## config.mk

```make
export PLATFORM = ihp-sg13g2
export DESIGN_NAME = pifo_dequeue_checker_flow_count_table
export DESIGN_NICKNAME = d
export VERILOG_FILES = /design/src/rtl/pifo_dequeue_checker_flow_count_table.sv
export SDC_FILE = /design/constraint.sdc
export NUM_CORES = 1
export LEC_CHECK = 0
export BUFFER_PORTS_ARGS = -buffer_cell sg13g2_buf_2
export CAP_MARGIN = 20
export CORE_ASPECT_RATIO = 1.4
export CORE_MARGIN = 20
export CORE_UTILIZATION = 58
export CTS_CLUSTER_DIAMETER = 150
export DETAILED_ROUTE_END_ITERATION = 8
export PLACE_DENSITY_LB_ADDON = 0.2
export SLEW_MARGIN = 20
export SYNTH_ARGS = -nofsm -noshare
export SYNTH_HDL_FRONTEND = slang
export SYNTH_SLANG_ARGS = --single-unit
```

## constraint.sdc

```tcl
create_clock -name clk -period 1.6 [get_ports clk]
set_input_delay 0.24 -clock clk [delete_from_list [all_inputs] [get_ports clk]]
set_output_delay 0.24 -clock clk [all_outputs]
set_load 0.05 [all_outputs]
```

## src/rtl/pifo_dequeue_checker_flow_count_table.sv

```systemverilog
// Per-flow receive counters: 2**FLOW_ID_WIDTH saturating counters.
// Ports:
//   clk, reset   clock, synchronous active-high reset
//   clear        zero every counter (an increment in the same cycle lands as 1)
//   inc, inc_id  increment the counter of flow inc_id
//   rd_id        read address
//   rd_count     combinational read of the registered counter at rd_id
module pifo_dequeue_checker_flow_count_table #(
  parameter int FLOW_ID_WIDTH = 4,
  parameter int COUNT_WIDTH   = 32
) (
  input  logic                     clk,
  input  logic                     reset,
  input  logic                     clear,
  input  logic                     inc,
  input  logic [FLOW_ID_WIDTH-1:0] inc_id,
  input  logic [FLOW_ID_WIDTH-1:0] rd_id,
  output logic [COUNT_WIDTH-1:0]   rd_count
);

  localparam int DEPTH = 2 ** FLOW_ID_WIDTH;

  logic [COUNT_WIDTH-1:0] count_q [DEPTH];

  always_ff @(posedge clk) begin
    if (reset) begin
      for (int i = 0; i < DEPTH; i++) count_q[i] <= '0;
    end else begin
      for (int i = 0; i < DEPTH; i++) begin
        if (clear) begin
          // A clear and an increment in the same cycle: the packet is the
          // first one of the new phase, so its flow starts at 1.
          count_q[i] <= (inc && inc_id == FLOW_ID_WIDTH'(i)) ? COUNT_WIDTH'(1) : '0;
        end else if (inc && inc_id == FLOW_ID_WIDTH'(i) && count_q[i] != '1) begin
          count_q[i] <= count_q[i] + COUNT_WIDTH'(1);
        end
      end
    end
  end

  assign rd_count = count_q[rd_id];

endmodule

```

# After elaboration in Yosys (flattened, before gate mapping)
# Memory sizes are Yosys's and may differ from the RTL's.
# Cells that the tools add are included.
# word_totals
in_bits	12
ff_bits	0
ram_bits	512
memories	1
# classes
n_mux	117
n_eq_ne	31
n_reduce_logical	33
n_addsub	16
bitwise_logic	32
# mem_list
memory	depth	width	rd	rd_clocked_by_memory_dff	write_ports	line_no	source
count_q	16	32	17	0	16	23	logic [COUNT_WIDTH-1:0] count_q [DEPTH];
# ops
op	n
32-bit two-way mux	32
32-bit by 1-bit adder with 32-bit output, second input constant	16
32-bit inequality test, second input constant	16
1-bit two-way mux	85
4-bit == test, second input constant	8
1-bit logical AND	32
1-bit OR	32
4-bit by 3-bit == test with 1-bit output, second input constant	4
4-bit by 2-bit == test with 1-bit output, second input constant	2
4-bit by 1-bit == test with 1-bit output, second input constant	1
4-bit logical NOT	1

# Depth between registers and ports, before layout
# logic_depth
depth_word	8
mapped_depth	12
mapped_depth_nobuf	6

# Worst setup path before layout
# No wires, ideal clock.
# synth_path
kind	in2out
start	input rd_id[0]
end	output rd_count[1]
arrival_ns	1.417
setup_slack_ns	-0.057
n_path_buf	3
path_stages	5
cell_sequence	buf_1 -> buf_1 -> buf_1 -> mux4_1 -> mux4_1
# synth_via
elab_chain_cells	1
# synth_rtl
item	line_no	source
start: declaration	17	input logic [FLOW_ID_WIDTH-1:0] rd_id,
memory 16 x 32 bit	-	
end: declaration	18	output logic [COUNT_WIDTH-1:0] rd_count
# No other way between the ends.

# Worst setup path after layout
# layout_path
start	input rd_id[0]
end	output rd_count[17]
# Same word-level chain as after synthesis.

==> summary.md <==
| Metric | Value |
|---|---|
| Fmax | between 600 and 700 MHz |
| DRC | 0 |
| WP data required | ~1.4 ns |
| Tcrit/Tclk final | between 90% and 100% |
| Port Buf Inserts | 43 |
| Largest net degree at the start of global routing | 17 |
| CTS Buf Count | 81 |
| Max stage delay on crit path | roughly 0.26 ns |
| Logic pwr share | under 10% |
| H-tree Lvls | 4 |
| Violation count after the first detailed-routing iteration | 2071 |
| Yosys warnings | 1 |
| # nets final | about 4500 |
| Critical path launch point | rd_id[0] |
| Yosys cell types | 34 |
| Ports | 44 |
| Clock share of power | 37.7% |
| Peak supply drop | 9.306 mV |
| Number of global-route vias before repair | 27010 |
| Status | finished with violations |
| DR WL/cell | just over 30 um |
| Avg Inst Size Synth | approximately 16 um2 |
| Largest register FFs | a little over 500 |
| Metal3 Usage GRT | between 10% and 20% |
| Die W | 313.6 um |
| Cell family with most CP delay | buffers and inverters |
| Initial antenna violation count | 0 |
| CTS tree | built |
| Worst reg-to-reg setup slack | approximately 0.036 ns |
| CP startpoint kind | input pin |
| Clock Tree Root | buf_16 |
| Slew headroom | approximately 84% |
| Main synth FF type | dfrbpq_1 |
| CP Buf/Inv Count | 5 |
| Power Dens Cells | approximately 420 nW/um2 |
| Max-cap viol count | 0 |
| Max-fanout violation count | 1 |
| CTS max path bufs | 3 |
| Via count | around 29000 |
| RD Place Congestion | approximately 0.51 |
| Commonest non-fill, non-tap cell in the layout | tiehi |
| RSZ-0062 raised after global routing | true |
| Leading area contributor after synthesis | dfrbpq_1 |
| Hold Vio Cnt, Final | 0 |
| Most frequent cells in the layout | 512 x tiehi, 484 x dfrbpq_1, 443 x buf_1, 436 x nor2_1, 208 x nand3_1 |
| Metal2 Usage GRT | approximately 33% |
| FF-to-FF Start | count_q[3][3]$_SDFFCE_PN0P_ |
| Fraction of layout cells with a size suffix above 1 | between 10% and 20% |
| Total congestion overflow | 0 |
| Worst Tran Pin Value | a little over 0.4 ns |
| Critical path class | in -> out |
| Synth-to-Final Area Change | 16.43% |
| Setup ws final | around 0.036 ns |
| Clk slew on worst S/H paths | 0.03 ns |
| Most flops, register | count_q |
| CP Cell Sequence | buf_2 > buf_16 > buf_8 > buf_4 > mux4_1 > mux4_1 > buf_8 |
| Register area share after synthesis | 41.26% |
| Ant diodes | 0 |
| Die Ht | around 420 um |
| Metal4 wire len | 9324 um |
| Worst-Skew Late Latency | roughly 0.33 ns |
| Num rows | 100 |
| Setup violations, final | 0 |
| Min-Delay Path Class | reg -> reg |
| Critical path endpoint category | primary output |
| Regs by FF count | count_q (512) |
| WL Metal2 | approximately 70000 um |
| Sink Count | between 500 and 600 |
| Cells after synthesis | ~3800 |
| Avg Vias per Cell | between 6 and 7 |
| Failing checks | max-fanout violations |
| Multi-input gate area | roughly 30000 um2 |
| Leak | about 2400 nW |
| First-pass GRT wire length | around 200000 um |
| Clk_skew | between 0.006 and 0.007 ns |
| Int Power | approximately 0.025 W |
| Final HPWL DP | 109100 um |
| Grt peak-use layer | Metal2 |
| Die ar. | between 100000 and 150000 um2 |
| Placed cells | 4326 |
| 1st-pass router iterations | 5 |
| Hold buffers post-CTS | 0 |
| #FFs+latches synth | 512 |
| Switch Pwr | roughly 0.0046 W |
| Crit Path Max Fanout | 8 |
| Worst path slowest cell | mux4_1 |
| Metal3 routed WL | 57020 um |
| PnR Total Power | about 0.030 W |
| GRT Total Usage | between 10% and 20% |
| Sequential power share | roughly three fifths |
| Pre-CTS setup slack | -0.1413 ns |
| Layout fillers | between 4000 and 5000 |
| Register area | 25130 um2 |
| Overall routed net length | roughly 140000 um |
| Post-Syn Area | just over 60000 um2 |
| Synth top area cells | dfrbpq_1 41%, mux4_1 10%, buf_1 5.6%, nor2_1 5.2%, xor2_1 4.1% |
| Fin cells | approximately 4400 |
| N_taps | 0 |
| Hold Crit Start | count_q[2][31]$_SDFFCE_PN0P_ |
| Number of nets with antenna violations after routing | 0 |
| Placeable core area | between 100000 and 150000 um2 |
| Synth top area share | 41.26% |
| Tmin final | 1.564 ns |
| CP Data Arrival Time | 1.32 ns |
| Grt Metal4 use | less than 1% |
| Pins over their slew limit | 0 |
| Net Sw Frac | roughly 15% |
| Initial Util | 58.88% |
synthesized netlist by cell type, types with 24 or more instances:
cell type,number
mux2_1,28
a21o_1,37
dfrbpq_1,512
a21oi_1,106
xnor2_1,165
nand2_1,196
o21ai_1,108
buf_1,466
or3_1,24
or2_1,34
nand3_1,208
inv_1,116
and3_1,35
nand4_1,196
mux4_1,160
and4_1,76
nor3_1,176
buf_4,26
and2_1,100
nor2_1,437
xor2_1,172
nor4_1,96
nand2b_1,25
buf_2,169
area by class of cell:
cell class / instances / area share (%)
multi-input combinational: 2468 / 42.33
tie: 512 / 5.250
clock buffer: 81 / 5.191
timing repair buffer: 754 / 10.83
inverter: 116 / 0.8921
sequential: 512 / 35.51
logic make-up (layout without fill, tap and decap cells):
logic type             after synthesis  count (layout)  share of synthesized area (%)
AND/OR/NAND/NOR                   1675            1675                          25.59
buffers and inverters              781             951                          9.901
flip-flops                         512             512                          41.26
XOR/XNOR                           337             337                          8.047
AO/OA/AOI/OAI                      268             268                          4.319
multiplexers                       188             188                          10.87
other                                1             512                        0.01194
final timing paths:
kind,end,cells past startpoint
worst min register to register,count_q[2][31]$_SDFFCE_PN0P_,2
worst min-delay path,count_q[2][31]$_SDFFCE_PN0P_,2
worst max-delay path,rd_count[17],7
worst max register to register,count_q[3][25]$_SDFFCE_PN0P_,8
worst min-delay path: stages (launching register included):
cell,delay [ns]
dfrbpq_1,0.19
nand2_1,0.04
o21ai_1,0.04
power groups by stage:
stage / clock network, W / logic [W] / registers, W
5_1_grt: 0.0117 / 0.00134 / 0.0174
3_3_place_gp: 0 / 0.00121 / 0.0175
3_5_place_dp: 0 / 0.00122 / 0.0175
6_report: 0.0113 / 0.00126 / 0.0174
2_1_floorplan: 0 / 0.000890 / 0.0175
4_1_cts: 0.0113 / 0.00122 / 0.0174
per-layer routing:
| metal | vias up | part of all wire (%) |
|---|---|---|
| Metal5 | - | 0.12 |
| Metal4 | 20 | 6.9 |
| Metal3 | 1127 | 42 |
| Metal2 | 13230 | 51 |
| Metal1 | 14240 | - |
repair_timing:
| action | CTS | global route |
|---|---|---|
| pin swaps | 1 | 49 |
| resized for setup | 50 | 150 |
| setup buffers | 1 | 49 |
| endpoints found under the setup margin | 52 | 310 |
per-stage QoR:
stage	setup TNS, ns	utilization, %	hold slack (ns)	instance area (um2)
finish	0	68.55	0.2987	70770
global route	-0.3778	68.55	0.2742	70770
CTS	0	67.53	0.2436	69710
detailed placement	-4.694	63.82	0.2934	65890
global placement	-1.485	63.82	0.2985	65890
floorplan	-1.074	-	0.2723	64500
No activity file was read; power rests on OpenSTA's default activity.
